File: src/rtl/reg_write_arbiter_if.sv
// Write-port bundle for reg_write_arbiter: per-requester req/data in,
// grant/ack handshake and the shared register state out.
interface reg_write_arbiter_if #(
  parameter int unsigned N_REQ  = 4,
  parameter int unsigned DATA_W = 8
);
  localparam int unsigned IDX_W = (N_REQ > 1) ? $clog2(N_REQ) : 1;

  logic [N_REQ-1:0]        req_i;
  logic [N_REQ*DATA_W-1:0] data_i;
  logic                    clr_i;
  logic [N_REQ-1:0]        grant_o;
  logic [N_REQ-1:0]        ack_o;
  logic                    update_o;
  logic [IDX_W-1:0]        owner_o;
  logic                    busy_o;
  logic [DATA_W-1:0]       data_o;

  // Writers and the clear source drive requests; they observe the register state.
  modport master (
    output req_i, data_i, clr_i,
    input  grant_o, ack_o, update_o, owner_o, busy_o, data_o
  );

  // The arbiter consumes requests and owns the register.
  modport slave (
    input  req_i, data_i, clr_i,
    output grant_o, ack_o, update_o, owner_o, busy_o, data_o
  );
endinterface

File: src/rtl/reg_write_arbiter.sv
// Shared register with round-robin write arbitration among N_REQ requesters.
// One write per IDLE -> WRITE -> ACK transaction; clear has top priority.
module reg_write_arbiter #(
  parameter int unsigned      N_REQ   = 4,
  parameter int unsigned      DATA_W  = 8,
  parameter logic [DATA_W-1:0] RST_VAL = '0
) (
  input logic                clk_i,
  input logic                rst_i,
  reg_write_arbiter_if.slave bus
);

  localparam int unsigned      IDX_W    = (N_REQ > 1) ? $clog2(N_REQ) : 1;
  localparam logic [N_REQ-1:0] ONE_HOT0 = N_REQ'(1);
  localparam logic [IDX_W-1:0] LAST_IDX = IDX_W'(N_REQ - 1);

  typedef enum logic [1:0] {
    IDLE  = 2'd0,
    WRITE = 2'd1,
    ACK   = 2'd2
  } state_e;

  state_e            state;
  logic [IDX_W-1:0]  rr_ptr;
  logic [IDX_W-1:0]  winner;
  logic [N_REQ-1:0]  grant_q;
  logic [N_REQ-1:0]  ack_q;
  logic              update_q;
  logic [IDX_W-1:0]  owner_q;
  logic              busy_q;
  logic [DATA_W-1:0] data_q;

  logic              pick_valid;
  logic [IDX_W-1:0]  pick_idx;
  logic [IDX_W-1:0]  cand;
  logic [IDX_W-1:0]  rr_next;
  logic [DATA_W-1:0] slot [N_REQ];

  // Unpack the flat write-data bus into one slot per requester.
  always_comb begin
    for (int unsigned k = 0; k < N_REQ; k++) begin
      slot[k] = bus.data_i[k*DATA_W +: DATA_W];
    end
  end

  // Round-robin pick: first requester at or after rr_ptr, wrapping.
  always_comb begin
    pick_valid = 1'b0;
    pick_idx   = '0;
    cand       = '0;
    for (int unsigned i = 0; i < N_REQ; i++) begin
      cand = IDX_W'((32'(rr_ptr) + i) % N_REQ);
      if (!pick_valid && bus.req_i[cand]) begin
        pick_valid = 1'b1;
        pick_idx   = cand;
      end
    end
  end

  assign rr_next = (winner == LAST_IDX) ? '0 : winner + 1'b1;

  // Transaction FSM; every output is a register updated here.
  always_ff @(posedge clk_i) begin
    if (rst_i) begin
      state    <= IDLE;
      rr_ptr   <= '0;
      winner   <= '0;
      grant_q  <= '0;
      ack_q    <= '0;
      update_q <= 1'b0;
      owner_q  <= '0;
      busy_q   <= 1'b0;
      data_q   <= RST_VAL;
    end else begin
      ack_q    <= '0;
      update_q <= 1'b0;
      case (state)
        IDLE: begin
          if (bus.clr_i) begin
            data_q   <= RST_VAL;
            update_q <= 1'b1;
          end else if (pick_valid) begin
            winner  <= pick_idx;
            grant_q <= ONE_HOT0 << pick_idx;
            busy_q  <= 1'b1;
            state   <= WRITE;
          end
        end
        WRITE: begin
          grant_q <= '0;
          if (bus.clr_i) begin
            data_q   <= RST_VAL;
            update_q <= 1'b1;
            busy_q   <= 1'b0;
            state    <= IDLE;
          end else if (!bus.req_i[winner]) begin
            // Requester withdrew: drop the transaction, keep the pointer.
            busy_q <= 1'b0;
            state  <= IDLE;
          end else begin
            data_q   <= slot[winner];
            owner_q  <= winner;
            rr_ptr   <= rr_next;
            ack_q    <= ONE_HOT0 << winner;
            update_q <= 1'b1;
            state    <= ACK;
          end
        end
        ACK: begin
          busy_q <= 1'b0;
          state  <= IDLE;
          if (bus.clr_i) begin
            data_q   <= RST_VAL;
            update_q <= 1'b1;
          end
        end
        default: begin
          grant_q <= '0;
          busy_q  <= 1'b0;
          state   <= IDLE;
        end
      endcase
    end
  end

  assign bus.grant_o  = grant_q;
  assign bus.ack_o    = ack_q;
  assign bus.update_o = update_q;
  assign bus.owner_o  = owner_q;
  assign bus.busy_o   = busy_q;
  assign bus.data_o   = data_q;

endmodule

File: src/flat_wrapper.sv
// flat-port wrapper written by rule: the top's interface ports become plain ports
module reg_write_arbiter_flat 
#(
  parameter int unsigned      N_REQ   = 4,
  parameter int unsigned      DATA_W  = 8,
  parameter logic [DATA_W-1:0] RST_VAL = '0
)
  (clk_i, rst_i, bus_req_i, bus_data_i, bus_clr_i, bus_grant_o, bus_ack_o, bus_update_o, bus_owner_o, bus_busy_o, bus_data_o);
  reg_write_arbiter_if #(.N_REQ(N_REQ), .DATA_W(DATA_W)) bus_i ();
  input logic clk_i;
  input logic rst_i;
  input wire logic [$bits(bus_i.req_i)-1:0] bus_req_i;
  input wire logic [$bits(bus_i.data_i)-1:0] bus_data_i;
  input wire logic [$bits(bus_i.clr_i)-1:0] bus_clr_i;
  output wire logic [$bits(bus_i.grant_o)-1:0] bus_grant_o;
  output wire logic [$bits(bus_i.ack_o)-1:0] bus_ack_o;
  output wire logic [$bits(bus_i.update_o)-1:0] bus_update_o;
  output wire logic [$bits(bus_i.owner_o)-1:0] bus_owner_o;
  output wire logic [$bits(bus_i.busy_o)-1:0] bus_busy_o;
  output wire logic [$bits(bus_i.data_o)-1:0] bus_data_o;
  assign bus_i.req_i = bus_req_i;
  assign bus_i.data_i = bus_data_i;
  assign bus_i.clr_i = bus_clr_i;
  assign bus_grant_o = bus_i.grant_o;
  assign bus_ack_o = bus_i.ack_o;
  assign bus_update_o = bus_i.update_o;
  assign bus_owner_o = bus_i.owner_o;
  assign bus_busy_o = bus_i.busy_o;
  assign bus_data_o = bus_i.data_o;
  reg_write_arbiter #(.N_REQ(N_REQ), .DATA_W(DATA_W), .RST_VAL(RST_VAL)) u_core (.clk_i(clk_i), .rst_i(rst_i), .bus(bus_i));
endmodule
File: config.mk
export PLATFORM = ihp-sg13g2
export DESIGN_NAME = reg_write_arbiter_flat
export DESIGN_NICKNAME = d
export VERILOG_FILES = /design/src/rtl/reg_write_arbiter_if.sv /design/src/rtl/reg_write_arbiter.sv /design/src/flat_wrapper.sv
export SDC_FILE = /design/constraint.sdc
export NUM_CORES = 1
export LEC_CHECK = 0
export ABC_AREA = 1
export BUFFER_PORTS_ARGS = -buffer_cell sg13g2_buf_2
export CELL_PAD_IN_SITES_DETAIL_PLACEMENT = 1
export CELL_PAD_IN_SITES_GLOBAL_PLACEMENT = 2
export CORE_ASPECT_RATIO = 0.9
export CORE_UTILIZATION = 31
export CTS_CLUSTER_DIAMETER = 120
export DETAILED_ROUTE_END_ITERATION = 8
export PLACE_DENSITY_LB_ADDON = 0.25
export SLEW_MARGIN = 40
export SYNTH_ARGS = -nofsm -noshare
export SYNTH_HDL_FRONTEND = slang
export SYNTH_SLANG_ARGS = --single-unit
File: constraint.sdc
create_clock -name clk_i -period 1.52 [get_ports clk_i]
set_clock_uncertainty 0.1 [all_clocks]
set_input_delay 0.076 -clock clk_i [delete_from_list [all_inputs] [get_ports clk_i]]
set_output_delay 0.076 -clock clk_i [all_outputs]
set_load 0.005 [all_outputs]
======== Yosys cells after proc, flatten, opt, wreduce, memory -nomap -nowiden ========
Cells that the tools add are included.
operators by class
  bitwise logic cells ..................... 5
  reductions and logical operators ........ 16
  eq/ne operators ......................... 8
  shifts and indexed selects .............. 2
  muxes and demuxes ....................... 43
  add/sub/neg operators ................... 4
  order comparisons ....................... 6
operators by type and width
  operator             number
  $mux 8               5
  $mux 2               9
  $bmux 8 s2           1
  $mux 1               16
  $pmux 8 s2           1
  $lt 2x3->1 const B   5
  $reduce_and 3->1     5
  $bmux 1 s2           5
  $mux 4               2
  $pmux 4 s2           1
  $shl 1x2->4 const A  2
  $add 2x1->2 const B  2
  $add 2x2->2 const B  2
  $eq 2x2->1 const B   2
  $ne 2x1->1 const B   2
  $not 1->1            4
  $pmux 1 s2           2
  $pmux 2 s2           1
  $reduce_or 4->1      1
  $ge 3x3->1 const B   1
  $logic_and 1x1->1    3
  $logic_not 1->1      3
  $ne 3x2->1 const B   1
  $ne 3x3->1 const B   1
  7 further kinds      7
storage, ports and cells
  flip-flop bits (word level) ............. 26
  output and inout port bits .............. 20
  input port bits ......................... 39
  logic and storage cells ................. 93

======== Logic depth before layout (Yosys ltp) ========
Gate-level depths: netlist (run 1).
  word-level depth ........................ 16
  mapped depth ............................ 13
  gate-level depth less buffers ........... 12

======== Worst setup path before layout (run 1) ========
OpenSTA, ideal clock, no wires.
  path type ............................... register to register
  start ................................... register u_core.rr_ptr[0]
  end ..................................... register u_core.grant_q[2], in the netlist u_core.bus.grant_o[2]
  stages on the path, launching flop included .. 10
  data required time ...................... 1.294 ns
  library setup time ...................... 0.126 ns
  path buffers ............................ 1
  period minus slack after synthesis ...... 1.126 ns
  path slack .............................. 0.394 ns
  arrival ................................. 0.900 ns
  cells stage by stage .................... dfrbpq_1 -> buf_16 -> xnor2_1 -> nor2_1 -> nor2_2 -> nand3_1 -> nor2b_1 -> nor2_2 -> nand2_1 -> a21oi_2
between the ends
  cells in the longest elaborated chain, start to end .. 16
  elaborated cells on any way between the ends .. 31
  those cells by class .................... add/sub (3); eq/ne (1); shift (1); mux (19); reduce/logical (7)
ends and longest elaborated chain
  element                                               RTL line                  source
  start, declared                                       reg_write_arbiter.sv:24   logic [IDX_W-1:0] rr_ptr;
  start signal, assigned                                reg_write_arbiter.sv:103  rr_ptr <= rr_next;
  branches (longest 16 deep; another with $add 2x1->2)  --
  end signal, assigned                                  reg_write_arbiter.sv:84   grant_q <= ONE_HOT0 << pick_idx;
  end, declared                                         reg_write_arbiter.sv:26   logic [N_REQ-1:0] grant_q;
Several ways; the timed one is not identified. The select of a mux whose other input is x is not followed.
A chain may end at the register's enable or synchronous reset.

======== Worst setup path in the final report (run 1) ========
Ends and elaborated chain as after synthesis.

==> key figures, run 1 <==
Logic synthesis
  – Synthesized area: 3110 um2
  – Number of different library cells in the post-synthesis netlist: 27
  – Warnings, synthesis: 1
  – Dominant cell type by area after synthesis: sg13g2_dfrbpq_1
  – Avg Synthesized Cell Area: 13.4 um2
  – Synth top area share: 0.410
  – Cell count after synthesis: 232
  – Top cells by area in the synthesized netlist: sg13g2_dfrbpq_1, sg13g2_o21ai_1, sg13g2_nand2_1
  – Fraction of the yosys area taken by sequential cells: 0.410
  – Synthesized flop and latch total: 26

Clocking
  – Post-CTS Setup Repair Bufs: 0
  – Number of buffers added by the clock tree synthesis step: 5
  – CTS clock-pin slew for the worst setup and hold paths: 0.06 ns
  – TritonCTS clock tree: done
  – CTS max path bufs: 2
  – Clock Latency Late Sink: 0.20 ns
  – Clock Sink Count: 26
  – H-tree lvl count: 2
  – Master cell of the clock root buffer: sg13g2_buf_4

Setup path
  – Worst-path cell chain: buf_2 -> xnor2_1 -> nor2_1 -> nor2_2 -> nand3_1 -> nor2b_1 -> nor2_2 -> nand2_1 -> a21oi_2
  – Element type at the critical path end: flop
  – Delay of the slowest cell on the worst path: roughly 0.2 ns
  – Startpoint of the worst-slack reg-to-reg timing path: u_core.rr_ptr[0]
  – Critical path start-end classification: flop to flop
  – Arr. time, crit path: 1.31 ns
  – Startpoint kind of the worst setup timing path: flop
  – Most prevalent standard cell on the critical path: sg13g2_nor2_2
  – Internal reg-to-reg setup slack: around 0.18 ns
  – Max FO, Critical Path: 8
  – Reg2reg end: u_core.bus.grant_o[2]
  – Data required time at the worst endpoint: roughly 1.5 ns
  – Library cell contributing the largest single delay on the critical path: sg13g2_dfrbpq_1
  – Worst reg-to-reg path cell count: 9

STA
  – Max Clk Rate: 747 MHz
  – Setup repair after global routing missed its margin: no
  – Slew at the pin closest to its max-slew limit: 0.183 ns
  – Number of slew-limit violations in the final report: 0
  – Max-fanout violation count: 0
  – Setup slack of the critical path after layout: 0.182 ns
  – Final setup TNS: 0 ns
  – Final period demand of the worst path: 1.34 ns
  – Final Hold Vio Count: 0
  – Final setup violation count: 0
  – Worst relative slew slack: 0.927
  – Share of the clock period used by the worst path after layout: 0.880

Layout
  – Fraction of layout cells with a size suffix above 1: 0.284
  – Layout Cells excl Fill: 327
  – Synthesis-to-layout area growth: 25.7%
  – Count of nets after finishing: 366
  – # diodes: 0

Die
  – Die outline width: 141 um
  – Core region area: around 9500 um2
  – Count of standard-cell rows: 24
  – # Taps: 0
  – Initial Util: 0.326
  – Die height: 130 um
  – Die Footprint: between 15000 and 20000 um2
  – Io pins: roughly 60

Global route
  – Maximum number of pins on one net before global-route repair: 9
  – Global-route Metal4 utilization: 0
  – Remaining global-route overflow: 0
  – GR Metal2 Demand/Resource: 0.126
  – Routing usage on Metal3: 0.0955
  – Combined global-route utilization of all metal layers: 0.0548
  – GR peak layer: Metal2
  – Number of global-route vias before repair: 1848
  – Wire length of the first global-routing pass: 11400 um
  – Number of antenna violations at the first check in global routing: 0

Job
  – Max-capacitance violation count: 0

Outcome
  – Result of the run: finished clean

Drt
  – Detailed-routing iteration count for the pre-antenna-repair pass: 4
  – Post-detailed-route DRC marker count: 0
  – Post-detailed-route wirelength per cell: 22.0 um
  – Final antenna-violating net count: 0
  – Initial drt markers: 59
  – Total wirelength of the detailed-routed design: 7210 um
  – Vias: 1618
  – Routed via count divided by cell count: 4.95

Place
  – Number of cells after detailed placement: 319
  – Pre-CTS setup slack: 0.177 ns
  – Half-perimeter wire length of the detailed placement result: 6050 um
  – # port buffers: 58
  – Global placement routability congestion: 0.507

Hold path
  – Worst min-delay path category: primary input to flop
  – Startpoint of the worst hold path: bus_clr_i
  – Capture endpoint of the worst hold path: u_core.state[1]
  – Hold Path Depth: 4

Power
  – Power Total: 1.49 mW
  – LEAKAGE: 336 nW
  – Worst IR drop on VDD: about 0.0032 V
  – Total power per unit cell area: 382 nW/um2
-- layer usage --
layer / routed length, um / up-vias
Metal3: 3440 / 8
Metal1: - / 925
Metal5: 0 / -
Metal4: 33 / 0
Metal2: 3740 / 685
-- registers in the layout, summed over array words and instances, names as in the netlist --
signal / count
u_core.bus.ack_o: 4
u_core.bus.busy_o: 1
u_core.bus.data_o: 8
u_core.bus.grant_o: 4
u_core.bus.owner_o: 2
u_core.bus.update_o: 1
u_core.rr_ptr: 2
u_core.state: 2
u_core.winner: 2
-- cells in the final DEF, fill, tap and decap left out --
cell | Yosys | routed
sg13g2_inv_1 | 26 | 28
sg13g2_inv_4 | 1 | 1
sg13g2_nand2_1 | 31 | 31
sg13g2_tiehi | 1 | 26
sg13g2_nor3_1 | 3 | 3
sg13g2_or3_1 | 1 | 1
sg13g2_xnor2_1 | 1 | 1
sg13g2_inv_2 | 2 | 2
sg13g2_dfrbpq_1 | 26 | 26
sg13g2_buf_1 | 7 | 12
sg13g2_buf_2 | 1 | 59
sg13g2_nand2_2 | 8 | 8
sg13g2_o21ai_1 | 25 | 25
sg13g2_dlygate4sd3_1 | 0 | 1
sg13g2_nor2_2 | 13 | 13
sg13g2_nand2b_1 | 16 | 16
sg13g2_nand4_1 | 1 | 1
sg13g2_a21o_1 | 10 | 10
sg13g2_nor3_2 | 1 | 1
sg13g2_nor2_1 | 14 | 14
sg13g2_inv_8 | 1 | 1
sg13g2_a21oi_1 | 15 | 15
sg13g2_nor2b_1 | 1 | 1
sg13g2_a21oi_2 | 3 | 3
sg13g2_buf_4 | 0 | 5
sg13g2_nand3_1 | 21 | 21
sg13g2_and2_1 | 1 | 1
sg13g2_xor2_1 | 1 | 1
-- through the flow --
stage                util  area [um2]  hold WS [ns]
floorplan               -        3290         0.131
global placement    0.399        3810         0.159
detailed placement  0.399        3810         0.149
CTS                 0.410        3910        0.0695
global route        0.410        3910        0.0765
finish              0.410        3910        0.0667
-- repair_timing --
action,CTS,global route
gates resized for setup,0,0
endpoints found under the hold margin,2,0
hold buffers,1,0
endpoints found under the setup margin,0,0
-- worst max-delay path, delay by kind of cell (launching register included) --
family / cells / cell delay (ns)
AND/OR/NAND/NOR: 6 / 0.51
flip-flops: 1 / 0.20
XOR/XNOR: 1 / 0.19
buffers and inverters: 1 / 0.15
AO/OA/AOI/OAI: 1 / 0.06
-- power breakdown --
group / total, mW / internal [mW] / switching [mW]
logic: 0.239 / 0.0996 / 0.140
clock network: 0.286 / 0.126 / 0.159
registers: 0.967 / 0.954 / 0.0131
total: 1.49 / 1.18 / 0.312
-- cells in the mapped netlist, drive strengths merged --
library cell   n
nor2          27
xor2           1
or3            1
buf            9
nand4          1
inv           30
tiehi          1
and2           1
a21oi         18
nor3           4
nand2         39
nand2b        16
xnor2          1
nor2b          1
o21ai         25
dfrbpq        26
a21o          10
nand3         21
-- worst max-delay path by stage --
stage | start | end | slack, ns
after floorplan | u_core.rr_ptr[0] | u_core.bus.grant_o[2] | 0.39
after global placement | u_core.rr_ptr[0] | u_core.bus.grant_o[2] | 0.20
after detailed placement | u_core.rr_ptr[0] | u_core.bus.grant_o[2] | 0.18
after CTS | u_core.rr_ptr[0] | u_core.bus.grant_o[2] | 0.16
after global routing | u_core.rr_ptr[0] | u_core.bus.grant_o[3] | 0.04
final | u_core.rr_ptr[0] | u_core.bus.grant_o[2] | 0.18
-- cell type report --
type | instances | area [um2]
clock buffers | 5 | 72.6
inverters | 30 | 185
clock inverters | 2 | 10.9
multi-input cells | 166 | 1540
tie cells | 26 | 189
repair buffers | 72 | 639
flip-flops and latches | 26 | 1270
fillers | 731 | 5630
-- cell families after synthesis --
kind of cell,Yosys count,share of synthesized area
buffers and inverters,39,0.0933
AO/OA/AOI/OAI,53,0.172
XOR/XNOR,2,0.00933
AND/OR/NAND/NOR,111,0.314
other,1,0.00233
flip-flops,26,0.410
Note: power is estimated with default switching activity, not from simulation.
==> run 2: changes to the inputs <==
Settings changed: BUFFER_PORTS_ARGS -buffer_cell sg13g2_buf_2 to default, CORE_UTILIZATION 31 to 37, DONT_BUFFER_PORTS from default to 1.
==> run 2 against run 1 <==
Compared with the run above: count of clock-buffer cells in the layout unchanged; wire length fell by 5.3%; worst setup slack got worse by 0.0062 ns; sequential power is essentially flat; worst hold slack worse by 0.062 ns; combinational power fell by 18%; fmax down 0.46%; critical path depth rose by 2; non-clock buffer count down 58; flip-flop and latch count stayed put; global-route usage rose by 0.49 points; core utilization up 1.6 points.
==> key figures, run 2 (synthesis results as in run 1) <==
Clocking
  – CTS clock-pin slew for the worst setup and hold paths: 0.05 ns (about the same)
  – TritonCTS clock tree: done
  – H-tree lvl count: 2 (unchanged)
  – CTS max path bufs: 2 (unchanged)
  – Number of buffers added by the clock tree synthesis step: 5 (unchanged)
  – Clock Latency Late Sink: 0.20 ns (about the same)
  – Post-CTS Setup Repair Bufs: 0 (unchanged)
  – Master cell of the clock root buffer: sg13g2_buf_4
  – Clock Sink Count: 26 (unchanged)

Drt
  – Initial drt markers: 49 (-17%)
  – Post-detailed-route wirelength per cell: 25.4 um (+15%)
  – Detailed-routing iteration count for the pre-antenna-repair pass: 4 (unchanged)
  – Post-detailed-route DRC marker count: 0 (unchanged)
  – Routed via count divided by cell count: 5.58 (+13%)
  – Vias: 1501 (-7.2%)
  – Final antenna-violating net count: 0 (unchanged)
  – Total wirelength of the detailed-routed design: 6830 um (-5.3%)

STA
  – Setup repair after global routing missed its margin: no
  – Share of the clock period used by the worst path after layout: 0.884 (+0.00410)
  – Max Clk Rate: 744 MHz (-0.46%)
  – Final Hold Vio Count: 0 (unchanged)
  – Final setup violation count: 0 (unchanged)
  – Worst hold slack: 0.00447 ns (-0.0622 ns)
  – Slew at the pin closest to its max-slew limit: 0.216 ns (+0.0332 ns)
  – Final period demand of the worst path: 1.34 ns (+0.00623 ns)
  – Worst relative slew slack: 0.914 (-0.0133)
  – Number of slew-limit violations in the final report: 0 (unchanged)
  – Max-fanout violation count: 0 (unchanged)
  – Setup slack of the critical path after layout: 0.176 ns (-0.00623 ns)
  – Final setup TNS: 0 ns (unchanged)

Layout
  – Most common cell after layout, fill and taps aside: sg13g2_nand2_1
  – Fraction of layout cells with a size suffix above 1: 0.138 (-0.147)
  – Synthesis-to-layout area growth: 9.22%
  – Design Area, Final: 3400 um2 (-13%)
  – Count of nets after finishing: 308 (-16%)
  – End-of-flow core utilization: 0.425 (+0.0156)
  – Most frequent cells in the layout: sg13g2_nand2_1, sg13g2_inv_1, sg13g2_dfrbpq_1, sg13g2_tiehi, sg13g2_o21ai_1
  – Max reg flops: 8 (unchanged)
  – Layout Cells excl Fill: 269 (-18%)
  – # diodes: 0 (unchanged)

Power
  – Worst IR drop on VDD: 0.00347 V (+8.3%)
  – Relative contribution of sequential cells to total power: 0.673 (+0.025)
  – Power Total: 1.44 mW (-3.4%)
  – Switching power: 0.290 mW (-7.0%)
  – Relative contribution of the clock network to total power: 0.190 (-0.002)
  – LEAKAGE: 272 nW (-19%)
  – Combinational share of power: 0.136 (-0.024)
  – Total power per unit cell area: 424 nW/um2 (+11%)
  – P_int: 1.15 mW (-2.5%)
  – Net switching fraction of the power: 0.202 (-0.00762)

Setup path
  – Startpoint kind of the worst setup timing path: flop
  – Arr. time, crit path: 1.31 ns (about the same)
  – Element type at the critical path end: flop
  – Data required time at the worst endpoint: 1.49 ns (about the same)
  – Max FO, Critical Path: 8 (unchanged)
  – Worst reg-to-reg path cell count: 11 (+2)
  – Internal reg-to-reg setup slack: 0.18 ns (about the same)
  – Critical path start-end classification: flop to flop
  – Reg2reg end: u_core.bus.grant_o[1]
  – Startpoint of the worst-slack reg-to-reg timing path: u_core.rr_ptr[0]

Outcome
  – Result of the run: finished clean

Global route
  – Number of global-route vias before repair: 1695 (-8.3%)
  – Remaining global-route overflow: 0 (unchanged)
  – Number of antenna violations at the first check in global routing: 0 (unchanged)
  – Wire length of the first global-routing pass: 10400 um (-8.5%)
  – Combined global-route utilization of all metal layers: 0.0596 (+0.00485)
  – Maximum number of pins on one net before global-route repair: 11 (+2)

Place
  – Half-perimeter wire length of the detailed placement result: 5690 um (-5.8%)
  – Number of cells after detailed placement: 259 (-19%)
  – # port buffers: 0 (-100%)
  – Global placement routability congestion: 0.518 (+2.1%)
  – Pre-CTS setup slack: 0.146 ns (-0.0316 ns)
  – Placement-stage cell area: 3270 um2 (-14%)

Die
  – Die Footprint: 16100 um2 (-12%)
  – Io pins: 59 (unchanged)
  – Count of standard-cell rows: 22 (-8.3%)
  – Die outline width: 132 um (-6.4%)
  – Die height: 122 um (-6.2%)
  – Initial Util: 0.390 (+0.0634)
  – # Taps: 0 (unchanged)
  – Core region area: 7980 um2 (-16%)

Hold path
  – Capture endpoint of the worst hold path: u_core.winner[0]
  – Startpoint of the worst hold path: bus_clr_i
  – Hold Path Depth: 5 (+1)
  – Worst min-delay path category: primary input to flop

Job
  – Max-capacitance violation count: 0 (unchanged)
## run 2: cell count changes in the layout (fill, tap and decap cells not counted)
cell and delta:
sg13g2_buf_1 -2, sg13g2_nor2b_2 +1, sg13g2_nor2b_1 -1, sg13g2_dlygate4sd3_1 +1, sg13g2_buf_2 -57
## run 2: repair_timing
| item | 4_1_cts | 5_1_grt |
|---|---|---|
| gates resized for setup | 0 | 1 |
| endpoints found under the hold margin | 19 | 0 |
| setup endpoints to repair | 0 | 2 |
| hold buffers | 2 | 0 |
## run 2: layout make-up
type	instances	area, um2
fillers	604	4590
tie cells	26	189
multi-input cells	166	1540
clock buffers	5	72.6
repair buffers	14	123
inverters	30	185
clock inverters	2	10.9
flip-flops and latches	26	1270
## run 2: per-layer routing
| layer | wire (um) | vias to the layer above | global-route usage |
|---|---|---|---|
| Metal3 | 3320 | 8 | 0.104 |
| Metal1 | - | 815 | - |
| Metal2 | 3470 | 678 | 0.139 |
| Metal5 | 0 | - | 0 |
| Metal4 | 38 | 0 | 0 |
## run 2: power by group through the flow
stage          clock network, mW  registers, mW  logic (mW)
2_1_floorplan                  0          0.978       0.156
3_3_place_gp                   0          0.984       0.187
3_5_place_dp                   0          0.984       0.189
4_1_cts                    0.286          0.970       0.196
5_1_grt                    0.306          0.972       0.226
6_report                   0.274          0.970       0.196
## run 2: critical path: stages, from the launching register on
cell,delay [ns]
sg13g2_dfrbpq_1,0.20
sg13g2_buf_2,0.16
sg13g2_inv_8,0.05
sg13g2_nand2_1,0.04
sg13g2_nand2_1,0.10
sg13g2_nor2_2,0.09
sg13g2_nor2_1,0.05
sg13g2_nor2_1,0.09
sg13g2_nand3_1,0.12
sg13g2_nor2_2,0.08
sg13g2_nand2_1,0.07
sg13g2_a21oi_1,0.07
## run 2: how the worst max path moves through the flow
stage	startpoint	endpoint	slack (ns)	cells past startpoint
2_1_floorplan	u_core.rr_ptr[0]	u_core.bus.grant_o[2]	0.39	9
3_3_place_gp	u_core.rr_ptr[0]	u_core.bus.grant_o[3]	0.15	12
3_5_place_dp	u_core.rr_ptr[0]	u_core.bus.grant_o[3]	0.15	12
4_1_cts	u_core.rr_ptr[0]	u_core.bus.grant_o[3]	0.12	12
5_1_grt	u_core.rr_ptr[0]	u_core.bus.grant_o[1]	0.008	11
6_report	u_core.rr_ptr[0]	u_core.bus.grant_o[1]	0.18	11
==> run 3: changes to the inputs <==
Settings changed: CORE_ASPECT_RATIO 0.9 to 1.5.
==> run 3 against run 2 <==
Compared with the run above: combinational power about the same; clock power barely moved; flip-flop and latch count is the same; register-to-register slack about the same; sequential power is essentially flat; global-route usage increased by 0.27 points; via count shrank 1.6%; worst hold slack worse by 0.0020 ns; core utilization fell by 0.97 points; die area rose by 0.77%; sequential share of layout area increased by 0.11 points; largest cell class unchanged.
==> key figures, run 3 (synthesis results as in run 1) <==
Job
  – Max-capacitance violation count: 0 (unchanged)

Setup path
  – Reg2reg end: u_core.bus.grant_o[3]
  – Startpoint of the worst-slack reg-to-reg timing path: u_core.rr_ptr[0]
  – Worst reg-to-reg path cell count: 12 (+1)
  – Launching element of the worst setup path: u_core.rr_ptr[0]
  – Library cell contributing the largest single delay on the critical path: sg13g2_dfrbpq_2
  – Arr. time, crit path: 1.32 ns (about the same)
  – Startpoint kind of the worst setup timing path: flop
  – End point of the critical path: u_core.bus.grant_o[3]
  – Most prevalent standard cell on the critical path: sg13g2_nand2_1
  – Internal reg-to-reg setup slack: 0.18 ns (about the same)
  – Worst-path cell chain: buf_1 -> nor2_2 -> inv_1 -> nand2_1 -> nand2_1 -> nor2_1 -> nand2_1 -> nand3_1 -> nand2_1 -> nor2_2 -> nand2_1 -> a21oi_2
  – Delay of the slowest cell on the worst path: 0.24 ns (+0.04 ns)
  – Data required time at the worst endpoint: 1.50 ns (about the same)
  – Element type at the critical path end: flop
  – Critical path start-end classification: flop to flop
  – Max FO, Critical Path: 6 (-2)

Place
  – Global placement routability congestion: 0.533 (+2.9%)
  – # port buffers: 0 (unchanged)
  – Number of cells after detailed placement: 259 (unchanged)
  – Half-perimeter wire length of the detailed placement result: 5780 um (+1.5%)

Power
  – LEAKAGE: 280 nW (+3.1%)
  – Total power per unit cell area: 425 nW/um2 (+0.23%)
  – Worst IR drop on VDD: 0.00532 V (+53%)

STA
  – Final period demand of the worst path: 1.34 ns (-0.00285 ns)
  – Final Hold Vio Count: 0 (unchanged)
  – Setup repair after global routing missed its margin: no
  – Number of slew-limit violations in the final report: 0 (unchanged)
  – Slew at the pin closest to its max-slew limit: 0.185 ns (-0.0306 ns)
  – Max-fanout violation count: 0 (unchanged)
  – Final setup violation count: 0 (unchanged)
  – Final setup TNS: 0 ns (unchanged)
  – Worst relative slew slack: 0.926 (+0.0122)
  – Share of the clock period used by the worst path after layout: 0.883 (-0.00188)
  – Max Clk Rate: 745 MHz (+0.21%)

Die
  – Io pins: 59 (unchanged)
  – Die height: 147 um (+21%)
  – Die Footprint: 16200 um2 (+0.77%)
  – Count of standard-cell rows: 29 (+32%)
  – Core region area: 8160 um2 (+2.2%)
  – Die outline width: 110 um (-17%)
  – Initial Util: 0.381 (-0.00823)
  – # Taps: 0 (unchanged)

Hold path
  – Worst min-delay path category: primary input to flop

Clocking
  – Clock Sink Count: 26 (unchanged)
  – Post-CTS Setup Repair Bufs: 0 (unchanged)
  – Number of buffers added by the clock tree synthesis step: 5 (unchanged)
  – CTS max path bufs: 2 (unchanged)
  – Clock Latency Late Sink: 0.19 ns (about the same)
  – TritonCTS clock tree: done
  – Master cell of the clock root buffer: sg13g2_buf_4
  – H-tree lvl count: 2 (unchanged)
  – CTS clock-pin slew for the worst setup and hold paths: 0.05 ns (about the same)

Drt
  – Routed via count divided by cell count: 5.49 (-1.6%)
  – Final antenna-violating net count: 0 (unchanged)
  – Vias: 1477 (-1.6%)
  – Post-detailed-route wirelength per cell: 25.6 um (+0.85%)
  – Post-detailed-route DRC marker count: 0 (unchanged)
  – Detailed-routing iteration count for the pre-antenna-repair pass: 4 (unchanged)
  – Total wirelength of the detailed-routed design: 6890 um (+0.85%)
  – Initial drt markers: 39 (-20%)

Layout
  – Most frequent cells in the layout: sg13g2_nand2_1, sg13g2_inv_1, sg13g2_tiehi, sg13g2_o21ai_1, sg13g2_dfrbpq_1
  – Count of nets after finishing: 308 (unchanged)
  – Max reg flops: 8 (unchanged)
  – End-of-flow core utilization: 0.416 (-0.00966)
  – # diodes: 0 (unchanged)
  – Synthesis-to-layout area growth: 9.04%
  – Fraction of layout cells with a size suffix above 1: 0.130 (-0.00743)
  – Most common cell after layout, fill and taps aside: sg13g2_nand2_1
  – Layout Cells excl Fill: 269 (unchanged)

Global route
  – Wire length of the first global-routing pass: 10900 um (+4.2%)
  – Number of antenna violations at the first check in global routing: 0 (unchanged)
  – Remaining global-route overflow: 0 (unchanged)
  – Combined global-route utilization of all metal layers: 0.0623 (+0.00272)
  – Maximum number of pins on one net before global-route repair: 10 (-1)
  – Number of global-route vias before repair: 1579 (-6.8%)

Outcome
  – Result of the run: finished clean
run 3: changes by cell type in the layout (fill, tap and decap cells not counted):
cell             change
sg13g2_buf_1         +2
sg13g2_buf_2         -2
sg13g2_dfrbpq_1      -1
sg13g2_dfrbpq_2      +1
sg13g2_nor2b_1       +1
sg13g2_nor2b_2       -1
run 3: stage by stage:
step           instance area [um2]  hold WS [ns]  setup slack [ns]  total power [mW]
2_1_floorplan                 3290         0.131             0.394              1.13
3_3_place_gp                  3270        0.0312             0.157              1.17
3_5_place_dp                  3270        0.0336             0.136              1.17
4_1_cts                       3380       0.00737             0.110              1.46
5_1_grt                       3390        0.0211            0.0180              1.51
6_report                      3390       0.00247             0.178              1.44
run 3: per-layer routing:
layer,global-route usage,wire length [um],up-vias
Metal1,-,-,819
Metal2,0.185,4270,652
Metal3,0.0790,2540,6
Metal4,0,68,0
Metal5,0,0,-
run 3: worst min path at each step:
stage	end	depth (start not counted)	slack [ns]	start
detailed placement	u_core.bus.grant_o[2]	1	0.03	rst_i
global route	u_core.bus.update_o	2	0.02	rst_i
floorplan	bus_ack_o[0]	0	0.13	u_core.bus.ack_o[0]
CTS	u_core.bus.update_o	2	0.007	rst_i
finish	u_core.bus.update_o	2	0.002	rst_i
global placement	u_core.bus.grant_o[3]	1	0.03	rst_i
run 3: what timing repair did:
action                                 4_1_cts  5_1_grt
endpoints found under the hold margin       18        0
setup endpoints to repair                    0        4
hold buffers                                 2        0
resized for setup                            0        1
run 3: cell type report:
class,instances,area (um2)
sequential,26,1280
multi-input combinational,166,1540
clock inverter,2,10.9
tie,26,189
fill,628,4760
timing repair buffer,14,120
inverter,30,185
clock buffer,5,72.6
run 3: where the power goes:
group / internal, mW / switching, mW / total, mW
Sequential: 0.955 / 0.0169 / 0.972
Combinational: 0.0678 / 0.126 / 0.194
Clock: 0.126 / 0.150 / 0.276
Total: 1.15 / 0.293 / 1.44
run 3: critical path, delay by kind of cell, from the launching register on:
kind / cells / cell delay, ns
AO/OA/AOI/OAI: 1 / 0.06
flip-flops: 1 / 0.24
AND/OR/NAND/NOR: 9 / 0.63
buffers and inverters: 2 / 0.17
